$ cat src/rtl/csr_bus_pkg.sv
// ============================================================================
// Module : csr_bus_pkg
// Brief  : Shared encodings and helpers for the 3-stage CSR responder bus.
// Rev    : 1.0 - initial release
// ============================================================================
`default_nettype none

package csr_bus_pkg;

  localparam logic [2:0]  MOD_NONE          = 3'b000;
  localparam logic [2:0]  MOD_WRITE         = 3'b001;
  localparam logic [2:0]  MOD_SET           = 3'b010;
  localparam logic [2:0]  MOD_CLEAR         = 3'b011;
  localparam logic [11:0] DEFAULT_IDLE_ADDR = 12'h000;
  localparam logic [1:0]  RO_ADDR_PREFIX    = 2'b11;

  typedef enum logic [2:0] {
    ST_IDLE    = 3'd0,
    ST_DECODE  = 3'd1,
    ST_EXECUTE = 3'd2,
    ST_COLLECT = 3'd3,
    ST_RESPOND = 3'd4
  } state_t;

  // A modifying access to the read-only address quadrant.
  function automatic logic ro_fault(input logic write, input logic [11:0] addr,
                                    input logic [1:0] op);
    return write && (addr[11:10] == RO_ADDR_PREFIX) && (op != 2'b00);
  endfunction

  function automatic logic [2:0] op_to_modify(input logic [1:0] op);
    case (op)
      2'b01:   return MOD_WRITE;
      2'b10:   return MOD_SET;
      2'b11:   return MOD_CLEAR;
      default: return MOD_NONE;
    endcase
  endfunction

endpackage

`default_nettype wire

$ cat src/rtl/csr_initiator_if.sv
// ============================================================================
// Module : csr_initiator_if
// Brief  : Request/response channels plus CSR responder bus of the initiator.
// Rev    : 1.0 - initial release
// ============================================================================
`default_nettype none

interface csr_initiator_if #(
  parameter int NUM_RESP = 4
);
  logic                      req_valid;
  logic                      req_ready;
  logic [11:0]               req_addr;
  logic [1:0]                req_op;
  logic                      req_write;
  logic [31:0]               req_wdata;
  logic                      rsp_valid;
  logic                      rsp_ready;
  logic [31:0]               rsp_rdata;
  logic                      rsp_err;
  logic [11:0]               csr_addr;
  logic                      csr_read;
  logic [2:0]                csr_modify;
  logic [31:0]               csr_wdata;
  logic [32*NUM_RESP-1:0]    csr_rdata_bus;
  logic [NUM_RESP-1:0]       csr_valid_bus;

  modport master (
    input  req_valid, req_addr, req_op, req_write, req_wdata, rsp_ready,
           csr_rdata_bus, csr_valid_bus,
    output req_ready, rsp_valid, rsp_rdata, rsp_err,
           csr_addr, csr_read, csr_modify, csr_wdata
  );

  modport slave (
    output req_valid, req_addr, req_op, req_write, req_wdata, rsp_ready,
           csr_rdata_bus, csr_valid_bus,
    input  req_ready, rsp_valid, rsp_rdata, rsp_err,
           csr_addr, csr_read, csr_modify, csr_wdata
  );
endinterface

`default_nettype wire

$ cat src/rtl/csr_resp_merge.sv
// ============================================================================
// Module : csr_resp_merge
// Brief  : OR-merges responder read data and classifies the valid vector.
// Rev    : 1.0 - initial release
// ============================================================================
`default_nettype none

module csr_resp_merge #(
  parameter int NUM_RESP = 4
) (
  input  wire logic [32*NUM_RESP-1:0] rdata_bus,
  input  wire logic [NUM_RESP-1:0]    valid_bus,
  output logic      [31:0]            rdata_or,
  output logic                        any_valid,
  output logic                        multi_valid
);

  logic [31:0] w_slice [NUM_RESP];

  for (genvar gi = 0; gi < NUM_RESP; gi++) begin : g_slice
    assign w_slice[gi] = rdata_bus[32*gi +: 32];
  end

  always_comb begin
    rdata_or    = '0;
    any_valid   = 1'b0;
    multi_valid = 1'b0;
    for (int i = 0; i < NUM_RESP; i++) begin
      rdata_or = rdata_or | w_slice[i];
      if (valid_bus[i]) begin
        multi_valid = multi_valid | any_valid;
        any_valid   = 1'b1;
      end
    end
  end

endmodule

`default_nettype wire

$ cat src/rtl/csr_initiator.sv
// ============================================================================
// Module : csr_initiator
// Brief  : Sequences one CSR access over the D/E/M responder bus and returns
//          the pre-modification value with an error flag.
// Rev    : 1.0 - initial release
// ============================================================================
`default_nettype none

module csr_initiator
  import csr_bus_pkg::*;
#(
  parameter int          NUM_RESP  = 4,
  parameter logic [11:0] IDLE_ADDR = DEFAULT_IDLE_ADDR
) (
  input wire logic       clk,
  input wire logic       rstn,
  csr_initiator_if.master bus
);

  state_t      r_state, w_state_nxt;
  logic [2:0]  r_mod, w_mod_nxt;
  logic        r_rofault, w_rofault_nxt;
  logic [31:0] r_wdata, w_wdata_nxt;
  logic        r_req_ready, w_req_ready_nxt;
  logic        r_rsp_valid, w_rsp_valid_nxt;
  logic [31:0] r_rsp_rdata, w_rsp_rdata_nxt;
  logic        r_rsp_err, w_rsp_err_nxt;
  logic [11:0] r_csr_addr, w_csr_addr_nxt;
  logic        r_csr_read, w_csr_read_nxt;
  logic [2:0]  r_csr_modify, w_csr_modify_nxt;
  logic [31:0] r_csr_wdata, w_csr_wdata_nxt;

  logic [31:0] w_rdata_or;
  logic        w_any_valid;
  logic        w_multi_valid;
  logic        w_accept_rofault;

  csr_resp_merge #(.NUM_RESP(NUM_RESP)) u_merge (
    .rdata_bus   (bus.csr_rdata_bus),
    .valid_bus   (bus.csr_valid_bus),
    .rdata_or    (w_rdata_or),
    .any_valid   (w_any_valid),
    .multi_valid (w_multi_valid)
  );

  assign w_accept_rofault = ro_fault(bus.req_write, bus.req_addr, bus.req_op);

  always_ff @(posedge clk) begin
    if (!rstn) begin
      r_state      <= ST_IDLE;
      r_mod        <= MOD_NONE;
      r_rofault    <= 1'b0;
      r_wdata      <= '0;
      r_req_ready  <= 1'b0;
      r_rsp_valid  <= 1'b0;
      r_rsp_rdata  <= '0;
      r_rsp_err    <= 1'b0;
      r_csr_addr   <= IDLE_ADDR;
      r_csr_read   <= 1'b0;
      r_csr_modify <= MOD_NONE;
      r_csr_wdata  <= '0;
    end else begin
      r_state      <= w_state_nxt;
      r_mod        <= w_mod_nxt;
      r_rofault    <= w_rofault_nxt;
      r_wdata      <= w_wdata_nxt;
      r_req_ready  <= w_req_ready_nxt;
      r_rsp_valid  <= w_rsp_valid_nxt;
      r_rsp_rdata  <= w_rsp_rdata_nxt;
      r_rsp_err    <= w_rsp_err_nxt;
      r_csr_addr   <= w_csr_addr_nxt;
      r_csr_read   <= w_csr_read_nxt;
      r_csr_modify <= w_csr_modify_nxt;
      r_csr_wdata  <= w_csr_wdata_nxt;
    end
  end

  // Each branch computes the value the registered outputs take in the next state.
  always_comb begin
    w_state_nxt      = r_state;
    w_mod_nxt        = r_mod;
    w_rofault_nxt    = r_rofault;
    w_wdata_nxt      = r_wdata;
    w_req_ready_nxt  = 1'b0;
    w_rsp_valid_nxt  = r_rsp_valid;
    w_rsp_rdata_nxt  = r_rsp_rdata;
    w_rsp_err_nxt    = r_rsp_err;
    w_csr_addr_nxt   = IDLE_ADDR;
    w_csr_read_nxt   = 1'b0;
    w_csr_modify_nxt = MOD_NONE;
    w_csr_wdata_nxt  = '0;

    case (r_state)
      ST_IDLE: begin
        w_req_ready_nxt = 1'b1;
        if (r_req_ready && bus.req_valid) begin
          w_req_ready_nxt = 1'b0;
          w_rofault_nxt   = w_accept_rofault;
          w_mod_nxt       = (bus.req_write && !w_accept_rofault)
                            ? op_to_modify(bus.req_op) : MOD_NONE;
          w_wdata_nxt     = bus.req_wdata;
          w_csr_addr_nxt  = bus.req_addr;
          w_state_nxt     = ST_DECODE;
        end
      end
      ST_DECODE: begin
        w_csr_read_nxt   = 1'b1;
        w_csr_modify_nxt = r_mod;
        w_csr_wdata_nxt  = r_wdata;
        w_state_nxt      = ST_EXECUTE;
      end
      ST_EXECUTE: begin
        w_state_nxt = ST_COLLECT;
      end
      ST_COLLECT: begin
        w_rsp_valid_nxt = 1'b1;
        w_rsp_rdata_nxt = w_any_valid ? w_rdata_or : 32'h0;
        w_rsp_err_nxt   = !w_any_valid || w_multi_valid || r_rofault;
        w_state_nxt     = ST_RESPOND;
      end
      ST_RESPOND: begin
        if (bus.rsp_ready) begin
          w_rsp_valid_nxt = 1'b0;
          w_req_ready_nxt = 1'b1;
          w_state_nxt     = ST_IDLE;
        end
      end
      default: begin
        w_rsp_valid_nxt = 1'b0;
        w_state_nxt     = ST_IDLE;
      end
    endcase
  end

  assign bus.req_ready  = r_req_ready;
  assign bus.rsp_valid  = r_rsp_valid;
  assign bus.rsp_rdata  = r_rsp_rdata;
  assign bus.rsp_err    = r_rsp_err;
  assign bus.csr_addr   = r_csr_addr;
  assign bus.csr_read   = r_csr_read;
  assign bus.csr_modify = r_csr_modify;
  assign bus.csr_wdata  = r_csr_wdata;

endmodule

`default_nettype wire

$ cat src/flat_wrapper.sv
// flat-port wrapper written by rule: the top's interface ports become plain ports
module csr_initiator_flat import csr_bus_pkg::*;
#(
  parameter int          NUM_RESP  = 4,
  parameter logic [11:0] IDLE_ADDR = DEFAULT_IDLE_ADDR
)
  (clk, rstn, bus_req_valid, bus_req_addr, bus_req_op, bus_req_write, bus_req_wdata, bus_rsp_ready, bus_csr_rdata_bus, bus_csr_valid_bus, bus_req_ready, bus_rsp_valid, bus_rsp_rdata, bus_rsp_err, bus_csr_addr, bus_csr_read, bus_csr_modify, bus_csr_wdata);
  csr_initiator_if #(.NUM_RESP(NUM_RESP)) bus_i ();
  input wire logic clk;
  input wire logic rstn;
  input wire logic [$bits(bus_i.req_valid)-1:0] bus_req_valid;
  input wire logic [$bits(bus_i.req_addr)-1:0] bus_req_addr;
  input wire logic [$bits(bus_i.req_op)-1:0] bus_req_op;
  input wire logic [$bits(bus_i.req_write)-1:0] bus_req_write;
  input wire logic [$bits(bus_i.req_wdata)-1:0] bus_req_wdata;
  input wire logic [$bits(bus_i.rsp_ready)-1:0] bus_rsp_ready;
  input wire logic [$bits(bus_i.csr_rdata_bus)-1:0] bus_csr_rdata_bus;
  input wire logic [$bits(bus_i.csr_valid_bus)-1:0] bus_csr_valid_bus;
  output wire logic [$bits(bus_i.req_ready)-1:0] bus_req_ready;
  output wire logic [$bits(bus_i.rsp_valid)-1:0] bus_rsp_valid;
  output wire logic [$bits(bus_i.rsp_rdata)-1:0] bus_rsp_rdata;
  output wire logic [$bits(bus_i.rsp_err)-1:0] bus_rsp_err;
  output wire logic [$bits(bus_i.csr_addr)-1:0] bus_csr_addr;
  output wire logic [$bits(bus_i.csr_read)-1:0] bus_csr_read;
  output wire logic [$bits(bus_i.csr_modify)-1:0] bus_csr_modify;
  output wire logic [$bits(bus_i.csr_wdata)-1:0] bus_csr_wdata;
  assign bus_i.req_valid = bus_req_valid;
  assign bus_i.req_addr = bus_req_addr;
  assign bus_i.req_op = bus_req_op;
  assign bus_i.req_write = bus_req_write;
  assign bus_i.req_wdata = bus_req_wdata;
  assign bus_i.rsp_ready = bus_rsp_ready;
  assign bus_i.csr_rdata_bus = bus_csr_rdata_bus;
  assign bus_i.csr_valid_bus = bus_csr_valid_bus;
  assign bus_req_ready = bus_i.req_ready;
  assign bus_rsp_valid = bus_i.rsp_valid;
  assign bus_rsp_rdata = bus_i.rsp_rdata;
  assign bus_rsp_err = bus_i.rsp_err;
  assign bus_csr_addr = bus_i.csr_addr;
  assign bus_csr_read = bus_i.csr_read;
  assign bus_csr_modify = bus_i.csr_modify;
  assign bus_csr_wdata = bus_i.csr_wdata;
  csr_initiator #(.NUM_RESP(NUM_RESP), .IDLE_ADDR(IDLE_ADDR)) u_core (.clk(clk), .rstn(rstn), .bus(bus_i));
endmodule
$ cat config.mk
export PLATFORM = ihp-sg13g2
export DESIGN_NAME = csr_initiator_flat
export DESIGN_NICKNAME = d
export VERILOG_FILES = /design/src/rtl/csr_bus_pkg.sv /design/src/rtl/csr_initiator_if.sv /design/src/rtl/csr_resp_merge.sv /design/src/rtl/csr_initiator.sv /design/src/flat_wrapper.sv
export SDC_FILE = /design/constraint.sdc
export NUM_CORES = 1
export LEC_CHECK = 0
export BUFFER_PORTS_ARGS = -buffer_cell sg13g2_buf_2
export CORE_ASPECT_RATIO = 1.4
export CORE_MARGIN = 20
export CORE_UTILIZATION = 45
export CTS_BUF_LIST = sg13g2_buf_16
export DETAILED_ROUTE_END_ITERATION = 16
export PLACE_DENSITY = 0.83
export SYNTH_ARGS = -nofsm -noshare
export SYNTH_HDL_FRONTEND = slang
export SYNTH_HIERARCHICAL = 1
export SYNTH_SLANG_ARGS = --single-unit
$ cat constraint.sdc
create_clock -name clk -period 1.9 [get_ports clk]
set_input_delay 0.285 -clock clk [delete_from_list [all_inputs] [get_ports clk]]
set_output_delay 0.285 -clock clk [all_outputs]
set_load 0.05 [all_outputs]
### Word level (Yosys, flattened, before mapping)

Index checks and enable logic that the tools add are counted.

* bits in registers: 122
* input bits: 183
* output and inout bits: 83
* logic and storage cells: 63

* eq/ne operators: 10
* multiplexer cells: 19
* bitwise logic cells: 6
* reduce and logical (&&, ||, !) cells: 16

Operators by type and width (number)
* OR 32 bit: 3
* two-way mux 32 bit: 1
* case mux 3 bit (5 select lines): 1
* two-way mux 1 bit: 11
* AND reduction 2 bit: 4
* equality test 2 bit (second input constant): 3
* equality test 3 x 2 -> 1 bit (second input constant): 2
* two-way mux 3 bit: 2
* case mux 2 bit (3 select lines): 1
* logical AND 1 bit: 4
* equality test 3 x 1 -> 1 bit (second input constant): 1
* equality test 3 bit (second input constant): 1
* logical NOT 3 bit: 1
* case mux 1 bit (3 select lines): 1
* AND reduction 3 bit: 1
* OR reduction 3 bit: 1
* equality test 2 x 1 -> 1 bit (second input constant): 1
* logical NOT 1 bit: 2
* logical OR 1 bit: 2
* two-way mux 2 bit: 1
* != test 2 x 1 -> 1 bit (second input constant): 1
* != test 2 bit (second input constant): 1
* OR 1 bit: 2
* case mux 1 bit (2 select lines): 1
* 2 further kinds: 2

### Longest topological paths before layout

Gate-level depths: netlist (run 1).

* depth after elaboration: 8
* depth in mapped cells: 7
* mapped depth without buffers: 5

### By module

Netlist (run 1), hierarchy kept.

Modules (own cells, without submodules)
* csr_initiator: times used 1, cells an instance 463, area each 9329.6 um^2, seq. area each 5878.7 um^2
* csr_resp_merge: times used 1, cells an instance 39, area each 533.4 um^2, seq. area each 0.0 um^2

### Worst setup path before layout (run 1)

OpenSTA, ideal clock, no wires.

* path kind: reg2reg
* start: register u_core.r_req_ready, in the netlist u_core/bus.req_ready
* end: register u_core.r_rofault
* library setup time: 0.122 ns
* data arrival time: 0.965 ns
* data required time: 1.778 ns
* path slack: 0.813 ns
* cell stages (with the launch flop): 6
* path buffers: 2
* clock period less this slack: 1.087 ns
* cells stage by stage: dfrbpq_1 nand2_1 nor4_2 buf_4 buf_8 mux2_1

* cells in the longest elaborated chain, start to end: 2

Ends and longest elaborated chain
* start, declared: RTL line csr_initiator.sv:24 `logic r_req_ready, w_req_ready_nxt;`
* start signal, assigned: RTL line csr_initiator.sv:67 `r_req_ready <= w_req_ready_nxt;`
* logical AND 1 bit: RTL line csr_initiator.sv:96 `if (r_req_ready && bus.req_valid) begin`
* AND reduction 2 bit (no line)
* end signal, assigned: RTL line csr_initiator.sv:65 `r_rofault <= w_rofault_nxt;`
* end, declared: RTL line csr_initiator.sv:22 `logic r_rofault, w_rofault_nxt;`

Every way passes these cells.
A chain may end at the register's enable or synchronous reset.

### Worst setup path in the final report (run 1)

* start: register u_core.r_state[2]
* end: register u_core.r_wdata[26]

* cells in the longest elaborated chain, start to end: 2

Ends and longest elaborated chain
* start, declared: RTL line csr_initiator.sv:20 `state_t r_state, w_state_nxt;`
* start signal, assigned: RTL line csr_initiator.sv:63 `r_state <= w_state_nxt;`
* logical NOT 3 bit: RTL line csr_initiator.sv:93 `case (r_state)`
* AND reduction 2 bit (no line)
* end signal, assigned: RTL line csr_initiator.sv:66 `r_wdata <= w_wdata_nxt;`
* end, declared: RTL line csr_initiator.sv:23 `logic [31:0] r_wdata, w_wdata_nxt;`

Every way passes these cells.

==> results of run 1 <==
## worst paths after layout
check	from	end	slack, ns	cells after the start
setup / recovery	u_core/r_state[2]$_SDFFE_PN0P_	u_core/r_wdata[26]$_SDFFE_PN0P_	0.53	5
hold / removal	bus_req_addr[0]	u_core/bus.csr_addr[0]$_SDFF_PN0_	0.16	2
setup reg to reg	u_core/r_state[2]$_SDFFE_PN0P_	u_core/r_wdata[26]$_SDFFE_PN0P_	0.53	5
hold reg to reg	u_core/r_wdata[13]$_SDFFE_PN0P_	u_core/bus.csr_wdata[13]$_SDFF_PN0_	0.26	1
## where the power goes
part           switching, uW  internal (uW)
Combinational            246            235
Clock                   1210           3740
Sequential              35.1           3550
Total                   1490           7530
## kinds of logic (layout without fill, tap and decap cells)
group | count (synthesis) | count (layout) | synth area share
other | 2 | 121 | 0.00147
DFF | 120 | 120 | 0.596
buffers and inverters | 39 | 372 | 0.0445
and+or+nand+nor | 266 | 266 | 0.256
xor gates and xnor gates | 1 | 1 | 0.00147
AOI/OAI and AO/OA | 39 | 39 | 0.0364
muxes | 35 | 35 | 0.0644
## final cells by class
cell class                 count  area [um2]  share of cell area
clock buffer                  49        2220               0.145
clock inverter                 8        43.5             0.00284
inverter                       5        27.2             0.00178
multi-input combinational    341        3530               0.231
sequential                   120        5880               0.384
tie                          121         878              0.0573
timing repair buffer         310        2730               0.178
## state kept, by name, summed over array words and instances (netlist names), 2 cells and up
name,cells
u_core/r_mod,2
u_core/bus.csr_addr,12
u_core/bus.csr_wdata,32
u_core/bus.csr_modify,2
u_core/bus.rsp_rdata,32
u_core/r_state,3
u_core/r_wdata,32
## cells in the final DEF, fill, tap and decap left out, drive strengths merged
cell type / n
nand2b: 1
a21oi: 37
nand2: 70
xnor2: 1
mux2: 35
and4: 2
nand3b: 1
nor2: 3
or4: 32
nor3: 7
nor4: 4
nor2b: 1
or2: 32
dfrbpq: 120
and2: 113
o21ai: 1
buf: 359
tiehi: 120
tielo: 1
a221oi: 1
inv: 13
## per-stage QoR
stage / area, um2 / hold slack (ns) / utilization / total power [uW]
final: 15300 / 0.157 / 0.721 / 9020
after global routing: 15300 / 0.142 / 0.721 / 9230
after CTS: 15300 / 0.141 / 0.721 / 9040
after detailed placement: 13000 / 0.258 / 0.615 / 4070
after global placement: 13000 / 0.257 / 0.615 / 4060
after floorplan: 10700 / 0.253 / - / 3900
## per-layer routing
layer / up-vias / global-route usage
Metal1: 2539 / -
Metal2: 2068 / 0.227
Metal3: 46 / 0.175
Metal4: 0 / 0.00165
Metal5: - / 0
## critical path: cells and delay by family (launching register included)
family        cells  cell delay (ns)
buf+inv           3             0.57
flops             1             0.21
mux               1             0.23
simple gates      1             0.23
==> reports/metrics.yaml, run 1 <==
status: "finished, violations left"
violations: "fanout limit"
num-fill-cells: 908
highest_layer: "Metal4"
synth_commonest_cells: "120 x dfrbpq_1, 113 x and2_1, 69 x nand2_1"
syn_area_per_cell_um2: 19.6
critPathKind: "flip-flop to flip-flop"
drtAntennaViolNets: 0
cts_resized: 0
start_util: 0.465
io_pins: 266
syn_to_final_growth_pct: 55.3
fp-row-count: 45
grt_pass1_wl_um: 38500
crit_chain: "buf_1 -> nor4_2 -> buf_2 -> buf_1 -> mux2_1"
ys_types: 27
vias: 4653
grt-ovfl-total: 0
place.gp.congestion: 0.731
finalMaxSlewViolations: 0
metal2_length_um: 12900
ctsHoldBuffers: 0
clk_pin_slew_ns: 0.02
pre_cts_slack_ns: 0.496
track_usage: 0.0996
postSynthCellCount: 502
drive_above_1_share: 0.336
p_leak_uw: 0.511
critPathMaxStageDelay_ns: 0.24
via_per_inst: 4.88
crit_required_ns: 2.05
synth_top_area_frac: 0.596
synth.top_cells.by_area: "dfrbpq_1 60%, and2_1 10%, mux2_1 6.4%"
cp-start-kind: "flip-flop"
worst_setup_path_end_kind: "flip-flop"
finalSetupViolCount: 0
arrival_ns: 1.52
final.min_clock_period_ns: 1.37
die_w_um: 165
portBuffers: 264
clock-root-buffer: "buf_16"
nWellTaps: 0
coreArea_um2: 21200
htreeDepth: 5
max_freq_mhz: 730
fin_ws_ns: 0.530
post-route-drc-count: 0
grt_max_degree: 17
drv_fanout: 1
cts_made_buffers: 49
drt-total-wl_um: 26000
num_antenna_cells: 0
relSlewSlack: 0.803
design.die.area_um2: 35500
min_period_over_period: 0.721
routedWlPerCell_um: 27.2
clkLatencyLatePin_ns: 0.28
worst_path_max_delay_cell: "buf_1"
final_cells: 954
ys_ff_latch: 120
place_hpwl_um: 19300
power_density_nw_per_um2: 589
hp-class: "primary input to flip-flop"
yosys.area.top_type: "dfrbpq_1"
layout.nets: 1131
tightest_slew_ns: 0.493
antenna_found_initial: 0
drt-pass1-iter-count: 6
maxCapViolCount: 0
yosysMostFrequentCell: "dfrbpq_1"
netlist_area_um2: 9860
clkSinkCount: 120
postCtsSetupBuffers: 0
yosysWarnings: 5
dr_wl_metal4_um: 307
grt_pass1_vias: 5258
hold_viol: 0
rsz0062_at_grt: "no"
yosysSeqAreaShare: 0.596
skew_ns: 0.00877
fp.dieH_um: 215
ir_worst_vdd_uv: 11500
dp.cells: 897
metal3_length_um: 12800
drtIter0Drc: 164
setup_tns_ns: 0
cp_max_fo: 8
cts_tree: "done"
synth_flop_cell: "dfrbpq_1"
crit_top_cell: "buf_1"
clk_path_buf_depth: 3
Power figures use the tool's default switching activity.
==> run 2: changes to the inputs <==
--- a/config.mk
+++ b/config.mk
@@ -8,10 +8,10 @@
 export BUFFER_PORTS_ARGS = -buffer_cell sg13g2_buf_2
 export CORE_ASPECT_RATIO = 1.4
 export CORE_MARGIN = 20
-export CORE_UTILIZATION = 45
+export CORE_UTILIZATION = 44
 export CTS_BUF_LIST = sg13g2_buf_16
 export DETAILED_ROUTE_END_ITERATION = 16
-export PLACE_DENSITY = 0.83
+export PLACE_DENSITY = 0.84
 export SYNTH_ARGS = -nofsm -noshare
 export SYNTH_HDL_FRONTEND = slang
 export SYNTH_HIERARCHICAL = 1
==> constraint.sdc (replaced) <==
create_clock -name clk -period 1.1 [get_ports clk]
set_input_delay 0.165 -clock clk [delete_from_list [all_inputs] [get_ports clk]]
set_output_delay 0.165 -clock clk [all_outputs]
set_load 0.05 [all_outputs]
==> run 2 against run 1 <==
Against the previous run:
- the flow still finishes with violations (fanout limit)
- flip-flop and latch count did not move
- non-clock buffer count rose by 16
- clock skew fell by 0.00093 ns
- combinational power rose by 83%
- power rose by 73%
==> reports/metrics.yaml, run 2 (synthesis results as in run 1) <==
grt-ovfl-total: 0  # unchanged
track_usage: 0.100  # was 0.0996
via_per_inst: 4.92  # was 4.88
worst_setup_path_end_kind: "flip-flop"  # unchanged
drive_above_1_share: 0.352  # was 0.336
hold_viol: 0  # unchanged
design.die.area_um2: 36200  # was 35500 um2
syn_to_final_growth_pct: 57.8  # was 55.3%
violations: "fanout limit"  # unchanged
max_freq_mhz: 936  # was 730 MHz
clock-root-buffer: "buf_16"  # unchanged
drt-total-wl_um: 26800  # was 26000 um
status: "finished, violations left"  # unchanged
final_cell_mix: "273 x buf_2, 120 x dfrbpq_1, 120 x tiehi"  # was 266 x buf_2, 120 x dfrbpq_1, 120 x tiehi
layout.nets: 1147  # was 1131
io_pins: 266  # unchanged
layout_commonest_cell: "buf_2"  # unchanged
fin_util: 0.709  # was 0.721
final.min_clock_period_ns: 1.07  # was 1.37 ns
grt_pass1_wl_um: 39900  # was 38500 um
timing.rr.start: "u_core/bus.req_ready$_SDFF_PN0_"  # was u_core/r_state[2]$_SDFFE_PN0P_
finalSetupViolCount: 0  # unchanged
start_util: 0.449  # was 0.465
worst_path_max_delay_cell: "dfrbpq_1"  # was buf_1
cp_max_fo: 8  # unchanged
coreArea_um2: 22000  # was 21200 um2
relSlewSlack: 0.908  # was 0.803
htreeDepth: 5  # unchanged
rsz0062_at_grt: "yes"  # was no
vias: 4772  # was 4653
nWellTaps: 0  # unchanged
critPathMaxStageDelay_ns: 0.20  # was 0.24 ns
crit_chain: "nand2_1 -> nor4_2 -> buf_2 -> buf_4 -> mux2_1"  # was buf_1 -> nor4_2 -> buf_2 -> buf_1 -> mux2_1
clkLatencyLatePin_ns: 0.28  # about the same
drt-pass1-iter-count: 4  # was 6
grt_max_degree: 17  # unchanged
drtIter0Drc: 205  # was 164
clk_path_buf_depth: 3  # unchanged
portBuffers: 264  # unchanged
p_leak_uw: 0.550  # was 0.511 uW
fin_ws_ns: 0.0313  # was 0.530 ns
min_period_over_period: 0.972  # was 0.721
post-route-drc-count: 0  # unchanged
fp.dieH_um: 217  # was 215 um
crit_required_ns: 1.25  # was 2.05 ns
dr_wl_metal4_um: 530  # was 307 um
clkSinkCount: 120  # unchanged
critPathLaunch: "u_core/bus.req_ready$_SDFF_PN0_"  # was u_core/r_state[2]$_SDFFE_PN0P_
min-delay-start: "bus_req_addr[6]"  # was bus_req_addr[0]
arrival_ns: 1.22  # was 1.52 ns
drv_fanout: 1  # unchanged
r2r_slack_ns: 0.03  # was 0.53 ns
clk_pin_slew_ns: 0.02  # about the same
fp-row-count: 46  # was 45
tightest_slew_ns: 0.231  # was 0.493 ns
cts_tree: "done"  # unchanged
critPathKind: "flip-flop to flip-flop"  # unchanged
num_antenna_cells: 0  # unchanged
routedWlPerCell_um: 27.6  # was 27.2 um
power_uw: 15600  # was 9020 uW
power_density_nw_per_um2: 1000  # was 589 nW/um2
drtAntennaViolNets: 0  # unchanged
finalMaxSlewViolations: 0  # unchanged
cts_made_buffers: 49  # unchanged
maxCapViolCount: 0  # unchanged
metal2_length_um: 13300  # was 12900 um
ir_worst_vdd_uv: 33800  # was 11500 uV
metal3_length_um: 13000  # was 12800 um
cp-start-kind: "flip-flop"  # unchanged
antenna_found_initial: 0  # unchanged
grt_pass1_vias: 5218  # was 5258
place.gp.congestion: 0.725  # was 0.731
hp-class: "primary input to flip-flop"  # unchanged
pre_cts_slack_ns: -0.0000971  # was 0.496 ns
place_hpwl_um: 20000  # was 19300 um
skew_ns: 0.00784  # was 0.00877 ns
die_w_um: 167  # was 165 um
==> run 2: report_power, final <==
group / switching, uW / internal (uW) / total [uW]
Combinational: 437 / 446 / 883
Sequential: 60.7 / 6140 / 6200
Clock: 2090 / 6460 / 8550
Total: 2590 / 13000 / 15600
==> run 2: path summary, 6_finish.rpt <==
check                                                      endpoint  cells after the start
worst max-delay path                u_core/r_wdata[17]$_SDFFE_PN0P_                      5
worst min-delay path              u_core/bus.csr_addr[6]$_SDFF_PN0_                      2
worst max register to register      u_core/r_wdata[17]$_SDFFE_PN0P_                      5
worst min register to register  u_core/bus.csr_modify[0]$_SDFF_PN0_                      1
==> run 2: through the flow <==
step	area [um2]	std cells	setup TNS, ns	hold WS (ns)
2_1_floorplan	10700	621	0	0.252
5_1_grt	15600	970	-0.00600	0.0184
4_1_cts	15500	967	0	0.0158
3_5_place_dp	13300	910	-0.0000971	0.257
6_report	15600	970	0	0.0353
3_3_place_gp	13300	910	0	0.256
==> run 2: repair_timing <==
action	CTS	global route
setup buffers	0	3
resized for setup	0	2
hold buffers	0	0
setup endpoints to repair	0	11
==> run 2: per-layer routing <==
layer	global-route usage	vias up	part of all wire
Metal1	-	2576	-
Metal2	0.236	2116	0.50
Metal3	0.170	80	0.48
Metal4	0.00174	0	0.020
Metal5	0	-	0
==> run 2: final cells by class <==
class	instances	area (um2)
timing repair buffer	326	2980
inverter	5	27.2
multi-input combinational	341	3530
clock inverter	8	43.5
sequential	120	5880
fill	941	6390
clock buffer	49	2220
tie	121	878
==> run 2: critical path: cells and delay by family, from the launching register on <==
| kind | cells | cell delay, ns |
|---|---|---|
| buf+inv | 2 | 0.31 |
| simple gates | 2 | 0.25 |
| flops | 1 | 0.20 |
| mux | 1 | 0.19 |
